### src/rtl/rotary_pkg.sv
// Shared types and the range-folding helper for the rotary value controller.
package rotary_pkg;

    // Acceleration tracker states
    typedef enum logic {
        IDLE  = 1'b0,
        TRACK = 1'b1
    } accelState_t;

    // Direction of the most recent applied pulse
    typedef enum logic {
        DIR_LEFT  = 1'b0,
        DIR_RIGHT = 1'b1
    } rotDir_t;

    // Bring an out-of-range candidate back into [lo, hi], either by clamping
    // or by wrapping. A single span correction is enough because the step
    // never exceeds the span.
    function automatic longint foldRange(
        input longint candidate,
        input longint lo,
        input longint hi,
        input bit     wrapMode
    );
        longint span;
        longint result;
        span   = hi - lo + 1;
        result = candidate;
        if (candidate > hi) begin
            result = wrapMode ? (candidate - span) : hi;
        end else if (candidate < lo) begin
            result = wrapMode ? (candidate + span) : lo;
        end
        return result;
    endfunction

endpackage

### src/rtl/rotary_accel_fsm.sv
// Acceleration tracker: owns state, direction, gap counter and step size.
// The step presented on 'step' is the one to apply for the pulse in this
// cycle, so a qualifying pulse already uses the doubled step.
module rotary_accel_fsm
    import rotary_pkg::*;
#(
    parameter int ACCEL_WINDOW = 1000,
    parameter int MAX_STEP     = 16,
    parameter int STEP_W       = 9
) (
    input  logic              clock,
    input  logic              reset,
    input  logic              load,
    input  logic              rotary_left,
    input  logic              rotary_right,
    output logic              apply,
    output rotDir_t           apply_dir,
    output logic [STEP_W-1:0] step
);

    localparam int GAP_W = $clog2(ACCEL_WINDOW + 1);
    localparam logic [GAP_W-1:0]  GAP_LIMIT = GAP_W'(ACCEL_WINDOW);
    localparam logic [GAP_W-1:0]  GAP_LAST  = GAP_W'(ACCEL_WINDOW - 1);
    localparam logic [STEP_W-1:0] STEP_MAX  = STEP_W'(MAX_STEP);
    localparam logic [STEP_W-1:0] STEP_HALF = STEP_W'(MAX_STEP / 2);
    localparam logic [STEP_W-1:0] STEP_ONE  = STEP_W'(1);

    accelState_t       stateReg;
    rotDir_t           dirReg;
    logic [GAP_W-1:0]  gapCount;
    logic [STEP_W-1:0] stepReg;

    logic              pulse;
    rotDir_t           pulseDir;
    logic [STEP_W-1:0] stepNow;

    // Opposing pulses in one cycle cancel out and count as no pulse
    assign pulse    = rotary_left ^ rotary_right;
    assign pulseDir = rotary_right ? DIR_RIGHT : DIR_LEFT;

    // Step for a pulse arriving now: doubled only for a fast same-direction pulse
    always_comb begin
        stepNow = STEP_ONE;
        if (stateReg == TRACK && pulseDir == dirReg && gapCount < GAP_LIMIT) begin
            stepNow = (stepReg >= STEP_HALF) ? STEP_MAX : (stepReg << 1);
        end
    end

    assign apply     = pulse && !load;
    assign apply_dir = pulseDir;
    assign step      = stepNow;

    // State, direction, gap counter and step register; load forces a fresh start
    always_ff @(posedge clock) begin
        if (!reset) begin
            stateReg <= IDLE;
            dirReg   <= DIR_RIGHT;
            gapCount <= '0;
            stepReg  <= STEP_ONE;
        end else if (load) begin
            stateReg <= IDLE;
            gapCount <= '0;
            stepReg  <= STEP_ONE;
        end else if (pulse) begin
            stateReg <= TRACK;
            dirReg   <= pulseDir;
            gapCount <= '0;
            stepReg  <= stepNow;
        end else if (stateReg == TRACK) begin
            if (gapCount != GAP_LIMIT) begin
                gapCount <= gapCount + 1'b1;
            end
            if (gapCount >= GAP_LAST) begin
                stateReg <= IDLE;
                stepReg  <= STEP_ONE;
            end
        end
    end

endmodule

### src/rtl/rotary_value_controller.sv
// Bounded value driven by rotary pulses with acceleration, published to a
// consumer over valid/ready. Only the latest value is ever offered.
module rotary_value_controller
    import rotary_pkg::*;
#(
    parameter int WIDTH        = 8,
    parameter int MIN_VALUE    = 0,
    parameter int MAX_VALUE    = 255,
    parameter int INIT_VALUE   = 0,
    parameter int WRAP         = 0,
    parameter int ACCEL_WINDOW = 1000,
    parameter int MAX_STEP     = 16
) (
    input  logic             clock,
    input  logic             reset,
    input  logic             rotary_left,
    input  logic             rotary_right,
    input  logic             load,
    input  logic [WIDTH-1:0] load_value,
    output logic [WIDTH-1:0] out_value,
    output logic             out_valid,
    input  logic             out_ready,
    output logic             at_min,
    output logic             at_max
);

    localparam int STEP_W = WIDTH + 1;
    localparam int CALC_W = WIDTH + 2;
    localparam logic [WIDTH-1:0] MIN_V  = WIDTH'(MIN_VALUE);
    localparam logic [WIDTH-1:0] MAX_V  = WIDTH'(MAX_VALUE);
    localparam logic [WIDTH-1:0] INIT_V = WIDTH'(INIT_VALUE);

    logic              apply;
    rotDir_t           applyDir;
    logic [STEP_W-1:0] step;

    logic signed [CALC_W-1:0] candidate;
    logic [WIDTH-1:0]         rotValue;
    logic [WIDTH-1:0]         loadClamped;
    logic [WIDTH-1:0]         valueNext;
    logic                     setValid;
    logic                     validNext;

    rotary_accel_fsm #(
        .ACCEL_WINDOW (ACCEL_WINDOW),
        .MAX_STEP     (MAX_STEP),
        .STEP_W       (STEP_W)
    ) accelFsm (
        .clock        (clock),
        .reset        (reset),
        .load         (load),
        .rotary_left  (rotary_left),
        .rotary_right (rotary_right),
        .apply        (apply),
        .apply_dir    (applyDir),
        .step         (step)
    );

    // Candidate after stepping, folded back into range; two spare bits hold
    // the overshoot in either direction
    always_comb begin
        if (applyDir == DIR_RIGHT) begin
            candidate = signed'({2'b00, out_value}) + signed'({1'b0, step});
        end else begin
            candidate = signed'({2'b00, out_value}) - signed'({1'b0, step});
        end
        rotValue = WIDTH'(foldRange(longint'(candidate), longint'(MIN_VALUE),
                                    longint'(MAX_VALUE), WRAP != 0));
    end

    // Forced value is clamped into the legal range
    always_comb begin
        loadClamped = load_value;
        if (load_value < MIN_V) begin
            loadClamped = MIN_V;
        end else if (load_value > MAX_V) begin
            loadClamped = MAX_V;
        end
    end

    // Next value and valid: load wins over rotation; a real change keeps valid
    // high even when the consumer accepts in the same cycle
    always_comb begin
        valueNext = out_value;
        setValid  = 1'b0;
        if (load) begin
            valueNext = loadClamped;
            setValid  = 1'b1;
        end else if (apply) begin
            valueNext = rotValue;
            setValid  = (rotValue != out_value);
        end
        if (setValid) begin
            validNext = 1'b1;
        end else if (out_valid && out_ready) begin
            validNext = 1'b0;
        end else begin
            validNext = out_valid;
        end
    end

    // Registered outputs, flags derived from the value being stored
    always_ff @(posedge clock) begin
        if (!reset) begin
            out_value <= INIT_V;
            out_valid <= 1'b0;
            at_min    <= (INIT_V == MIN_V);
            at_max    <= (INIT_V == MAX_V);
        end else begin
            out_value <= valueNext;
            out_valid <= validNext;
            at_min    <= (valueNext == MIN_V);
            at_max    <= (valueNext == MAX_V);
        end
    end

endmodule

### config.mk
export PLATFORM = ihp-sg13g2
export DESIGN_NAME = rotary_value_controller
export DESIGN_NICKNAME = d
export VERILOG_FILES = /design/src/rtl/rotary_pkg.sv /design/src/rtl/rotary_accel_fsm.sv /design/src/rtl/rotary_value_controller.sv
export SDC_FILE = /design/constraint.sdc
export NUM_CORES = 1
export LEC_CHECK = 0
export ABC_AREA = 1
export BUFFER_PORTS_ARGS = -buffer_cell sg13g2_buf_1
export CAP_MARGIN = 15
export CORE_ASPECT_RATIO = 1.4
export CORE_UTILIZATION = 50
export CTS_CLUSTER_SIZE = 8
export DETAILED_ROUTE_END_ITERATION = 6
export GPL_ROUTABILITY_DRIVEN = 0
export GPL_TIMING_DRIVEN = 0
export PLACE_DENSITY = 0.71
export SYNTH_ARGS = -nofsm -noshare
export SYNTH_HDL_FRONTEND = slang
export SYNTH_SLANG_ARGS = --single-unit
export TNS_END_PERCENT = 1
### constraint.sdc
create_clock -name clock -period 2.4 [get_ports clock]
set_input_delay 0.24 -clock clock [delete_from_list [all_inputs] [get_ports clock]]
set_output_delay 0.24 -clock clock [all_outputs]
set_load 0.01 [all_outputs]
* After elaboration in Yosys (flattened, before gate mapping)
Cells that the tools add are included.
Widths: inputs -> output; s select.
** Word-level totals
- Logic and storage cells :: 55
- Bits in registers :: 32
- Output and inout bits :: 11
** Operators by class
- Equality and inequality tests :: 4
- Reductions and logical operators :: 14
- $add $sub $neg :: 3
- Mux-type cells :: 18
- $lt $le $gt $ge :: 5
- Bitwise operators :: 3
** Operators by type and width (number)
- $mux 9 :: 5
- $mux 8 :: 4
- $add 10x1->10 const B :: 1
- $add 8x9->10 :: 1
- $ge 10x10->1 const B :: 1
- $gt 10x9->1 const B :: 1
- $lt 10x1->1 const B :: 1
- $lt 10x10->1 const B :: 1
- $mux 10 :: 1
- $ne 10x10->1 const B :: 1
- $sub 8x9->10 :: 1
- $ge 9x4->1 const B :: 1
- $eq 8x8->1 const B :: 1
- $logic_not 8->1 :: 1
- $mux 1 :: 8
- $ne 8x8->1 :: 1
- $reduce_and 2->1 :: 3
- $reduce_bool 2->1 :: 3
- $logic_and 1x1->1 :: 4
- $reduce_or 3->1 :: 1
- $not 1->1 :: 2
- $reduce_or 2->1 :: 1
- $eq 1x1->1 :: 1
- $logic_not 1->1 :: 1
- $xor 1x1->1 :: 1

* Depth between registers and ports, before layout
Gate-level depths: netlist of the first run.
- Word-level depth :: 14
- Mapped depth :: 26

* Modules after synthesis
A second synthesis of the first run with hierarchy kept.
** Unflattened totals
- Cells, all modules :: 331
- Area, all modules :: 3991.6 um2
** Modules (own cells, without submodules)
- rotary_value_controller :: area each 2255.2 um2, cells an instance 203, times used 1
- rotary_accel_fsm :: area each 1736.4 um2, cells an instance 128, times used 1

* Worst setup path before layout of the first run
No wires, ideal clock.
- Path kind :: in2reg
- Start point :: in rotary_right
- End point :: reg at_min
- Cell stages on the path :: 20
- Slack :: 0.418 ns
- Arrival time :: 1.867 ns
- Cell sequence :: xor2_1 -> nor2b_2 -> nand3_1 -> inv_1 -> nand3_1 -> nand2_2 -> nand2_2 -> xnor2_1 -> nand2_2 -> nand3_1 -> nand3_1 -> nand3_1 -> and2_1 -> o21ai_1 -> nand2_1 -> nor2_1 -> nand2_1 -> nor2_2 -> nand2_2 -> nand2_2
** Between the ends
- Longest elaborated chain between the ends :: 13
- Elaborated cells on any way between the ends :: 17
** Ends and longest elaborated chain
- start: declaration :: line rotary_value_controller.sv:17 : input logic rotary_right,
- $mux 1 :: line rotary_accel_fsm.sv:39 : assign pulseDir = rotary_right ? DIR_RIGHT : DIR_LEFT;
- $eq 1x1->1 :: line rotary_accel_fsm.sv:44 : if (stateReg == TRACK && pulseDir == dirReg && gapCount < GAP_LIMIT) begin
- $logic_and 1x1->1 (2 in series) :: line rotary_accel_fsm.sv:44
- $mux 9 :: line rotary_accel_fsm.sv:44
- $sub 8x9->10 / $add 8x9->10 (equally long branches) :: line rotary_value_controller.sv:65, rotary_value_controller.sv:63
- $mux 10 :: line rotary_value_controller.sv:62 : if (applyDir == DIR_RIGHT) begin
- $lt 10x1->1 :: line rotary_pkg.sv:31 : end else if (candidate < lo) begin
- $mux 8 :: line rotary_pkg.sv:31
- $mux 8 :: line rotary_pkg.sv:29 : if (candidate > hi) begin
- $mux 8 (*) :: line rotary_value_controller.sv:89 : end else if (apply) begin
- $mux 8 (*) :: line rotary_value_controller.sv:86 : if (load) begin
- $logic_not 8->1 (*) :: line rotary_value_controller.sv:112 : at_min <= (valueNext == MIN_V);
- end signal: assignment :: line rotary_value_controller.sv:107 : at_min <= (INIT_V == MIN_V);
- end signal: assignment :: line rotary_value_controller.sv:112
- end: declaration :: line rotary_value_controller.sv:23 : output logic at_min,
Mark *: on every way between the ends. The rest lies on a longest branch, timed or not.
A chain may end at the register's enable or synchronous reset.

* Worst setup path in the final report of the first run
- Start point :: reg accelFsm.gapCount[4]
- End point :: reg at_max
** Between the ends
- Longest elaborated chain between the ends :: 11
- Elaborated cells on any way between the ends :: 13
** Ends and longest elaborated chain
- start: declaration :: line rotary_accel_fsm.sv:30 : logic [GAP_W-1:0] gapCount;
- start signal: assignment :: line rotary_accel_fsm.sv:71 : gapCount <= gapCount + 1'b1;
- $lt 10x10->1 (*) :: line rotary_accel_fsm.sv:44
- $logic_and 1x1->1 (*) :: line rotary_accel_fsm.sv:44
- $mux 9 (*) :: line rotary_accel_fsm.sv:44
- $sub 8x9->10 / $add 8x9->10 (equally long branches) :: line rotary_value_controller.sv:65, rotary_value_controller.sv:63
- $mux 10 (*) :: line rotary_value_controller.sv:62
- $lt 10x1->1 :: line rotary_pkg.sv:31
- $mux 8 :: line rotary_pkg.sv:31
- $mux 8 (*) :: line rotary_pkg.sv:29
- $mux 8 (*) :: line rotary_value_controller.sv:89
- $mux 8 (*) :: line rotary_value_controller.sv:86
- $eq 8x8->1 (*) :: line rotary_value_controller.sv:113 : at_max <= (valueNext == MAX_V);
- end signal: assignment :: line rotary_value_controller.sv:108 : at_max <= (INIT_V == MAX_V);
- end signal: assignment :: line rotary_value_controller.sv:113
- end: declaration :: line rotary_value_controller.sv:24 : output logic at_max
Marked as above.

==> results.sh, run 1 <==
export IMPL_dpl_cell_area_um2=3980
export IMPL_maxCapViolCount=0
export IMPL_die_area_um2=14400
export IMPL_tap_cells=0
export IMPL_path_class="flip-flop to flip-flop"
export IMPL_cp_top_family="simple AND/OR/NAND/NOR gates"
export IMPL_netlist_area_um2=3580
export IMPL_hold_violations=0
export IMPL_clk_pin_slew_worst_paths_ps=50
export IMPL_drv_slew=0
export IMPL_rr_startpoint="accelFsm.gapCount[4]$_SDFFE_PP0P_"
export IMPL_rsz0062_at_grt="yes"
export IMPL_cp_arrival_ps=2280
export IMPL_grt_pass1_vias=1847
export IMPL_grt_max_degree=9
export IMPL_powerDensity_nw_per_um2=241
export IMPL_final_cell_mix="nand2_1, inv_1, buf_1"
export IMPL_cp_start_kind="flip-flop"
export IMPL_slew_headroom_pct=89.8
export IMPL_crit_start="accelFsm.gapCount[4]$_SDFFE_PP0P_"
export IMPL_clock_latency_ps=200
export IMPL_path_common_cell="nand2_2"
export IMPL_wl_metal3_um=2440
export IMPL_metal2_length_um=3740
export IMPL_ant_nets=0
export IMPL_avgSynthCellArea_um2=12.4
export IMPL_critical_path_max_stage_delay_ps=200
export IMPL_synth_cells=288
export IMPL_rows=26
export IMPL_hold_class="input port to flip-flop"
export IMPL_leakagePower_nw=188
export IMPL_drtIter0Drc=91
export IMPL_min_period_over_period_pct=92.1
export IMPL_drc=0
export IMPL_drv_fanout=0
export IMPL_wire_per_inst_um=17.6
export IMPL_synth_area_leaders="dfrbpq_1, nand2_1, nand2_2"
export IMPL_io_buffers=23
export IMPL_dieWidth_um=106
export IMPL_path_buf_inv=5
export IMPL_worst_pin_slew_ps=256
export IMPL_critPathRequiredTime_ps=2470
export IMPL_dr_pass1_iters=4
export IMPL_coreArea_um2=6980
export IMPL_initial_utilization_pct=51.2
export IMPL_layout_nets=376
export IMPL_worstRegToRegCells=26
export IMPL_grt_pass1_wl_um=10400
export IMPL_num_vias=1824
export IMPL_status="complete, no violations"
export IMPL_clock_skew_ps=3.11
export IMPL_antenna_found_initial=0
export IMPL_areaGrowthSynthToFinish_pct=17.7
export IMPL_endpoint_kind="flip-flop"
export IMPL_cts_buffers=5
export IMPL_gr_total_overflow=0
export IMPL_n_antenna_cell=0
export IMPL_io_pins=25
export IMPL_cts_sinks=28
export IMPL_clock_path_buffers=2
export IMPL_viasPerCell=5.07
export IMPL_htreeDepth=2
export IMPL_dp_hpwl_um=5150
export IMPL_min_from="reset"
export IMPL_grtUsageTotal_pct=6.38
export IMPL_ys_ff_latch=28
export IMPL_ys_types=25
export IMPL_worstPathMaxFanout=8
export IMPL_synth_top_area_cell="dfrbpq_1"
export IMPL_yosys_warnings=1
export IMPL_dr_wl_metal4_um=159
export IMPL_cts_tree="done"
export IMPL_setup_violations=0
export IMPL_die_h_um=135
export IMPL_final_common_cell="nand2_1"
export IMPL_worst_path_max_delay_cell="dfrbpq_2"
export IMPL_drive_gt1_share_pct=16.1
export IMPL_max_vdd_ir_drop_mv=2.81
export IMPL_final_area_um2=4210
export IMPL_cts_root_buf="buf_4"
export IMPL_seq_area_frac_synth_pct=38.3
export IMPL_finalSetupTns_ps=0
export IMPL_synth_top_area_share_pct=38.3
export IMPL_hold_depth=2
export IMPL_wirelength_um=6340
export IMPL_crit_cells=26
export IMPL_period_minus_slack_ps=2210
export IMPL_fmax_mhz=452
[layout make-up]
cell class / count / area, um^2
Timing Repair Buffer: 40 / 321
Tie cell: 28 / 203
Sequential cell: 28 / 1380
Fill cell: 407 / 2770
Clock buffer: 5 / 72.6
Inverter: 39 / 214
Buffer: 5 / 65.3
Multi-Input combinational cell: 215 / 1960
[Yosys cell counts]
cell type	n
a21o_1	1
a21oi_1	23
a21oi_2	1
a22oi_1	2
and2_1	1
buf_1	1
buf_4	4
dfrbpq_1	28
inv_1	38
inv_2	1
nand2_1	65
nand2_2	25
nand2b_1	4
nand3_1	20
nand3b_1	1
nand4_1	1
nor2_1	33
nor2_2	3
nor2b_1	2
nor2b_2	2
nor3_1	9
o21ai_1	9
tiehi	1
xnor2_1	9
xor2_1	4
[worst paths after layout]
| kind | endpoint | slack [ps] |
|---|---|---|
| hold / removal | at_min$_SDFF_PN1_ | 200 |
| setup reg to reg | at_max$_SDFF_PN0_ | 190 |
| setup / recovery | at_max$_SDFF_PN0_ | 190 |
| hold reg to reg | accelFsm.stepReg[2]$_SDFFE_PP0P_ | 310 |
[metrics by stage]
| stage | utilization, % | setup WS [ps] | hold WS (ps) | power (mW) | std cells |
|---|---|---|---|---|---|
| after floorplan | - | 418 | 276 | 0.789 | 315 |
| after global placement | 56.4 | -97.0 | 290 | 0.827 | 338 |
| after detailed placement | 57.1 | -221 | 300 | 0.833 | 344 |
| after CTS | 58.3 | 0.696 | 196 | 1.01 | 350 |
| after global routing | 60.3 | -35.4 | 198 | 1.06 | 360 |
| final | 60.3 | 189 | 199 | 1.02 | 360 |
[repair_timing]
item                       CTS  global route
setup endpoints to repair    2             5
hold endpoints to repair     0             0
setup buffers                1            10
hold buffers                 0             0
pin swaps                    1             6
gates resized for setup      1            16
[layer usage]
layer,GRT usage [%],up-vias,share of wire (%)
Metal1,-,1042,-
Metal2,16.9,751,59
Metal3,9.46,31,39
Metal5,0,-,0
Metal4,0,0,2.5
[cells by family after synthesis]
logic type / Yosys count / share of synthesized area [%]
AND/OR/NAND/NOR: 166 / 38.9
flip-flops: 28 / 38.3
AO/OA/AOI/OAI: 36 / 9.48
XOR/XNOR: 13 / 5.27
buffers and inverters: 44 / 7.81
other: 1 / 0.203
[report_power, final]
part | internal [mW] | total, mW | switching, mW
clock network | 0.0774 | 0.180 | 0.102
registers | 0.643 | 0.651 | 0.00773
logic | 0.0723 | 0.186 | 0.114
total | 0.793 | 1.02 | 0.223
[flip-flops by register name, indices dropped and copies added, names as in the netlist]
register / count
accelFsm.dirReg: 1
accelFsm.gapCount: 10
accelFsm.stateReg: 1
accelFsm.stepReg: 5
at_max: 1
at_min: 1
out_valid: 1
out_value: 8
[worst register-to-register path, stage delays in order, from the launching register on]
cell      delay, ps
dfrbpq_2        200
inv_1            60
nand2_2          70
nand3_1          60
buf_4           100
nand2_2          80
nor2_2          100
nand2_1          90
nand2_2          60
nand2_2          50
nand2_2          40
nand3_1         110
nand2_2          70
nand2_2          50
nand3_1          50
nand3_1         120
nand2_2          60
nand2_2          70
buf_4           100
buf_8            80
nand2_2          40
o21ai_1          80
nand2_2          60
inv_1            50
nor3_1          100
nand2_1          60
nor2_1           80
Note: power is estimated with default switching activity, not from simulation.
==> run 2, diff against run 1 <==
--- a/config.mk
+++ b/config.mk
@@ -5,7 +5,6 @@
 export SDC_FILE = /design/constraint.sdc
 export NUM_CORES = 1
 export LEC_CHECK = 0
-export ABC_AREA = 1
 export BUFFER_PORTS_ARGS = -buffer_cell sg13g2_buf_1
 export CAP_MARGIN = 15
 export CORE_ASPECT_RATIO = 1.4
==> constraint.sdc (replaced) <==
create_clock -name clock -period 2.4 [get_ports clock]
set_input_delay 0.24 -clock clock [delete_from_list [all_inputs] [get_ports clock]]
set_output_delay 0.24 -clock clock [all_outputs]
set_load 0.05 [all_outputs]
==> run 2 against run 1 <==
Synthesized area up 6.1%. Die area is 4.3% higher. Setup slack worse by 120 ps. Register-to-register slack lost 120 ps. Sequential cell count did not move. Wire length is 22% higher. Core utilization up 4.3 points. Global-route usage rose by 0.83 points. Count of clock-buffer cells in the layout stayed put. Total power up 3.9%. Largest cell class unchanged. Critical endpoint is now at_min$_SDFF_PN1_. Combinational power increased by 23%.
==> results.sh, run 2 <==
export IMPL_status="complete, no violations"
export IMPL_drv_slew=0
export IMPL_stdcell_count=364
export IMPL_clock_latency_ps=200
export IMPL_critical_path_max_stage_delay_ps=200
export IMPL_dp_cells=328
export IMPL_fmax_mhz=429
export IMPL_avgSynthCellArea_um2=14.1
export IMPL_hold_violations=0
export IMPL_viasPerCell=5.93
export IMPL_grt_pass1_wl_um=12500
export IMPL_dieWidth_um=109
export IMPL_critPathRequiredTime_ps=2460
export IMPL_synthTopCellsByCount="nor2_1, dfrbpq_1, o21ai_1"
export IMPL_worst_path_max_delay_cell="dfrbpq_2"
export IMPL_clock_path_buffers=2
export IMPL_ys_types=33
export IMPL_leakagePower_nw=174
export IMPL_rsz0062_at_grt="yes"
export IMPL_synth_top_area_cell="dfrbpq_1"
export IMPL_synth_top_area_share_pct=36.1
export IMPL_synth_cells=269
export IMPL_drtIter0Drc=189
export IMPL_hold_buffers=0
export IMPL_setup_slack_ps=71.0
export IMPL_crit_chain="nand4_1 > or2_1 > buf_8 > a221oi_1 > a221oi_1 > buf_2 > nor4_2 > nor4_2 > buf_8 > buf_8 > o21ai_1 > buf_1 > a21oi_2 > a221oi_1 > nand4_1 > o21ai_1"
export IMPL_num_vias=2159
export IMPL_path_class="flip-flop to flip-flop"
export IMPL_synth_ff_type="dfrbpq_1"
export IMPL_min_period_over_period_pct=97.0
export IMPL_grt_max_degree=9
export IMPL_period_minus_slack_ps=2330
export IMPL_yosysMostFrequentCell="nor2_1"
export IMPL_final_common_cell="buf_1"
export IMPL_cp_start_kind="flip-flop"
export IMPL_wire_per_inst_um=21.3
export IMPL_synth_area_leaders="dfrbpq_1, nor2_1, o21ai_1"
export IMPL_clk_pin_slew_worst_paths_ps=50
export IMPL_n_antenna_cell=0
export IMPL_seq_area_frac_synth_pct=36.1
export IMPL_drive_gt1_share_pct=11.8
export IMPL_hold_class="input port to flip-flop"
export IMPL_dpl_cell_area_um2=4220
export IMPL_cts_tree="done"
export IMPL_cts_buffers=5
export IMPL_ant_nets=0
export IMPL_rows=26
export IMPL_gr_total_overflow=0
export IMPL_layout_nets=380
export IMPL_wirelength_um=7740
export IMPL_finalSetupTns_ps=0
export IMPL_cts_root_buf="buf_4"
export IMPL_grt_pass1_vias=2001
export IMPL_dpl_worst_slack_ps=-426
export IMPL_slew_headroom_pct=88.9
export IMPL_max_vdd_ir_drop_mv=2.18
export IMPL_grtUsageTotal_pct=7.21
export IMPL_worstPathMaxFanout=8
export IMPL_cts_sinks=28
export IMPL_largest_reg_flops=10
export IMPL_final_cell_mix="buf_1, nor2_1, tiehi"
export IMPL_powerDensity_nw_per_um2=228
export IMPL_areaGrowthSynthToFinish_pct=22.1
export IMPL_io_buffers=22
export IMPL_final_area_um2=4630
export IMPL_antenna_found_initial=0
export IMPL_dr_pass1_iters=4
export IMPL_ys_ff_latch=28
export IMPL_dp_hpwl_um=6000
export IMPL_setup_violations=0
export IMPL_drc=0
export IMPL_die_h_um=138
export IMPL_clock_skew_ps=5.48
export IMPL_netlist_area_um2=3800
export IMPL_coreArea_um2=7170
export IMPL_yosys_warnings=1
export IMPL_endpoint_kind="flip-flop"
export IMPL_die_area_um2=15000
export IMPL_top_regs="accelFsm.gapCount (10), out_value (8), accelFsm.stepReg (5)"
export IMPL_worst_pin_slew_ps=278
export IMPL_largest_register="accelFsm.gapCount"
export IMPL_initial_utilization_pct=52.9
export IMPL_drv_fanout=0
export IMPL_io_pins=25
export IMPL_cp_arrival_ps=2390
export IMPL_total_power_mw=1.06
export IMPL_htreeDepth=2
export IMPL_tap_cells=0
export IMPL_maxCapViolCount=0
run 2: per-stage QoR:
stage,hold slack (ps),utilization [%]
2_1_floorplan,288,-
3_3_place_gp,307,57.9
3_5_place_dp,309,58.9
4_1_cts,289,62.1
5_1_grt,288,64.6
6_report,295,64.6
run 2: area by class of cell:
| type | count | area, um^2 |
|---|---|---|
| buffer | 10 | 136 |
| clock buffer | 5 | 72.6 |
| fill | 411 | 2540 |
| inverter | 11 | 59.9 |
| multi-input combinational | 218 | 2270 |
| sequential | 28 | 1380 |
| tie | 28 | 203 |
| timing repair buffer | 64 | 510 |
run 2: worst paths after layout:
path / start / endpoint / slack [ps] / cells after the start
min reg2reg: accelFsm.stepReg[4]$_SDFFE_PP0P_ / accelFsm.stepReg[4]$_SDFFE_PP0P_ / 320 / 2
max reg2reg: accelFsm.gapCount[8]$_SDFFE_PP0P_ / at_min$_SDFF_PN1_ / 70 / 16
max: accelFsm.gapCount[8]$_SDFFE_PP0P_ / at_min$_SDFF_PN1_ / 70 / 16
min: reset / at_min$_SDFF_PN1_ / 290 / 2
run 2: cells by family after synthesis:
| group | synth area share (%) |
|---|---|
| xor+xnor | 8.41 |
| compound gates | 17.6 |
| mux | 1.96 |
| other cells | 0.191 |
| flops | 36.1 |
| buf+inv | 5.40 |
| simple gates | 30.3 |
run 2: where the power goes:
| part | switching (mW) | internal, mW |
|---|---|---|
| sequential | 0.0141 | 0.644 |
| combinational | 0.136 | 0.0919 |
| clock | 0.0925 | 0.0771 |
run 2: critical path: cells and delay by family, from the launching register on:
family | cells | cell delay, ps
simple gates | 5 | 760
compound gates | 6 | 720
buf+inv | 5 | 500
flops | 1 | 200
run 2: timing repair:
item / in CTS / in global routing
setup buffers: 14 / 18
resized for setup: 11 / 16
endpoints found under the setup margin: 10 / 10
pin swaps: 13 / 16
run 2: per-layer routing:
metal	track usage [%]	up-vias	wire [um]
Metal1	-	1135	-
Metal2	21.6	950	4420
Metal3	8.95	74	2860
Metal4	0.0952	0	461
Metal5	0	-	0
==> run 3, diff against run 2 <==
--- a/config.mk
+++ b/config.mk
@@ -8,6 +8,7 @@
 export BUFFER_PORTS_ARGS = -buffer_cell sg13g2_buf_1
 export CAP_MARGIN = 15
 export CORE_ASPECT_RATIO = 1.4
+export CORE_MARGIN = 35
 export CORE_UTILIZATION = 50
 export CTS_CLUSTER_SIZE = 8
 export DETAILED_ROUTE_END_ITERATION = 6
==> run 3 against run 2 <==
Via count up 2.2%. Largest cell class unchanged. Global-route usage down 2.8 points. Count of clock-buffer cells in the layout unchanged. Total power up 0.86%. Die area up 66%. Sequential share of layout area down 0.30 points. Clock skew down 1.6 ps. Sequential cell count unchanged. Wire length up 9.5%. Core utilization up 0.23 points.
==> results.sh, run 3 (synthesis gave the netlist of run 2 again) <==
export IMPL_initial_utilization_pct=52.6
export IMPL_gr_total_overflow=0
export IMPL_grt_pass1_wl_um=12500
export IMPL_nFillCells=385
export IMPL_hold_violations=0
export IMPL_rows=26
export IMPL_htreeDepth=2
export IMPL_worstPathMaxFanout=6
export IMPL_cts_tree="done"
export IMPL_n_antenna_cell=0
export IMPL_ant_nets=0
export IMPL_period_minus_slack_ps=2390
export IMPL_cts_root_buf="buf_4"
export IMPL_die_h_um=173
export IMPL_worst_path_max_delay_cell="dfrbpq_2"
export IMPL_layout_nets=384
export IMPL_wirelength_um=8480
export IMPL_finalSetupTns_ps=0
export IMPL_coreArea_um2=7220
export IMPL_powerDensity_nw_per_um2=228
export IMPL_dp_hpwl_um=6530
export IMPL_maxCapViolCount=0
export IMPL_dieWidth_um=144
export IMPL_clk_pin_slew_worst_paths_ps=50
export IMPL_multi_input_area_um2=2270
export IMPL_largest_register="accelFsm.gapCount"
export IMPL_rsz0062_at_grt="yes"
export IMPL_path_class="flip-flop to flip-flop"
export IMPL_io_pins=25
export IMPL_dr_pass1_iters=4
export IMPL_drv_slew=0
export IMPL_endpoint_kind="flip-flop"
export IMPL_top_regs="accelFsm.gapCount (10), out_value (8), accelFsm.stepReg (5)"
export IMPL_wire_per_inst_um=23.0
export IMPL_cts_buffers=5
export IMPL_tap_cells=0
export IMPL_metal2_length_um=4850
export IMPL_clock_latency_ps=190
export IMPL_drc=0
export IMPL_drtIter0Drc=146
export IMPL_slew_headroom_pct=89.1
export IMPL_cp_arrival_ps=2460
export IMPL_drive_gt1_share_pct=11.7
export IMPL_antenna_found_initial=0
export IMPL_max_vdd_ir_drop_mv=2.25
export IMPL_final_common_cell="buf_1"
export IMPL_clock_skew_ps=3.87
export IMPL_die_area_um2=24900
export IMPL_areaGrowthSynthToFinish_pct=23.3
export IMPL_finish_utilization_pct=64.9
export IMPL_setup_violations=0
export IMPL_wl_metal3_um=3170
export IMPL_leakagePower_nw=179
export IMPL_clock_path_buffers=2
export IMPL_dr_wl_metal4_um=454
export IMPL_drv_fanout=0
export IMPL_status="complete, no violations"
export IMPL_grtUsageTotal_pct=4.37
export IMPL_dpl_cell_area_um2=4220
export IMPL_grt_max_degree=9
export IMPL_path_common_cell="buf_2"
export IMPL_num_vias=2207
export IMPL_crit_chain="nand4_1 > buf_2 > o21ai_1 > nor2_2 > a221oi_1 > buf_2 > buf_1 > nor4_2 > nor4_2 > buf_2 > mux2_2 > mux2_1 > o21ai_1 > and2_1 > and4_1"
export IMPL_min_period_over_period_pct=99.6
export IMPL_final_area_um2=4680
export IMPL_critical_path_max_stage_delay_ps=200
export IMPL_io_buffers=22
export IMPL_final_cell_mix="buf_1, nor2_1, tiehi"
export IMPL_viasPerCell=6.00
export IMPL_hold_class="input port to flip-flop"
export IMPL_grt_pass1_vias=1943
export IMPL_holdWs_ps=299
export IMPL_seq_area_um2=1380
export IMPL_largest_reg_flops=10
export IMPL_worst_pin_slew_ps=272
export IMPL_fmax_mhz=418
export IMPL_critPathRequiredTime_ps=2470
export IMPL_cts_sinks=28
export IMPL_cp_start_kind="flip-flop"
==> run 3: changes by cell type in the layout (fill, tap and decap cells not counted) <==
cell / previous run / this run
buf_1: 58 / 64
buf_16: 0 / 1
buf_2: 8 / 6
buf_8: 4 / 3
nor2b_1: 11 / 8
nor2b_2: 1 / 4
nor4_1: 0 / 1
nor4_2: 5 / 4
==> run 3: final timing paths <==
check        depth (start not counted)  slack, ps                         startpoint                                to
max                                 15         10  accelFsm.gapCount[5]$_SDFFE_PP0P_                 at_max$_SDFF_PN0_
min                                  2        300                              reset                 at_min$_SDFF_PN1_
max reg2reg                         15         10  accelFsm.gapCount[5]$_SDFFE_PP0P_                 at_max$_SDFF_PN0_
min reg2reg                          2        340   accelFsm.stepReg[4]$_SDFFE_PP0P_  accelFsm.stepReg[4]$_SDFFE_PP0P_
==> run 3: power by group <==
group | internal (mW) | switching, mW
logic | 0.0945 | 0.140
registers | 0.644 | 0.0136
clock network | 0.0772 | 0.0954
==> run 3: area by class of cell <==
type,instances,share of cell area [%]
clock buffers,5,1.55
flip-flops and latches,28,29.5
inverters,11,1.28
plain buffers,10,2.91
repair buffers,68,11.9
tie cells,28,4.34
multi-input cells,218,48.5
==> run 3: through the flow <==
step / setup WS (ps) / power [mW] / std cells
finish: 10.2 / 1.07 / 368
global route: -131 / 1.11 / 368
CTS: 2.04 / 1.05 / 346
detailed placement: -431 / 0.873 / 328
global placement: -109 / 0.866 / 318
floorplan: 247 / 0.819 / 296
==> run 3: per-layer routing <==
metal	global-route usage (%)	share of wire, %
Metal4	0	5.4
Metal5	0	0
Metal3	5.74	37
Metal2	12.3	57
==> run 3: repair_timing <==
action / in CTS / in global routing
hold buffers: 0 / 0
pin swaps: 15 / 20
endpoints found under the setup margin: 11 / 7
resized for setup: 12 / 17
setup buffers: 13 / 25
==> run 3: critical path: cells and delay by family (launching register included) <==
kind                   cells  cell delay, ps
flip-flops                 1             200
buffers and inverters      4             500
AND/OR/NAND/NOR            6             790
multiplexers               2             320
AO/OA/AOI/OAI              3             460
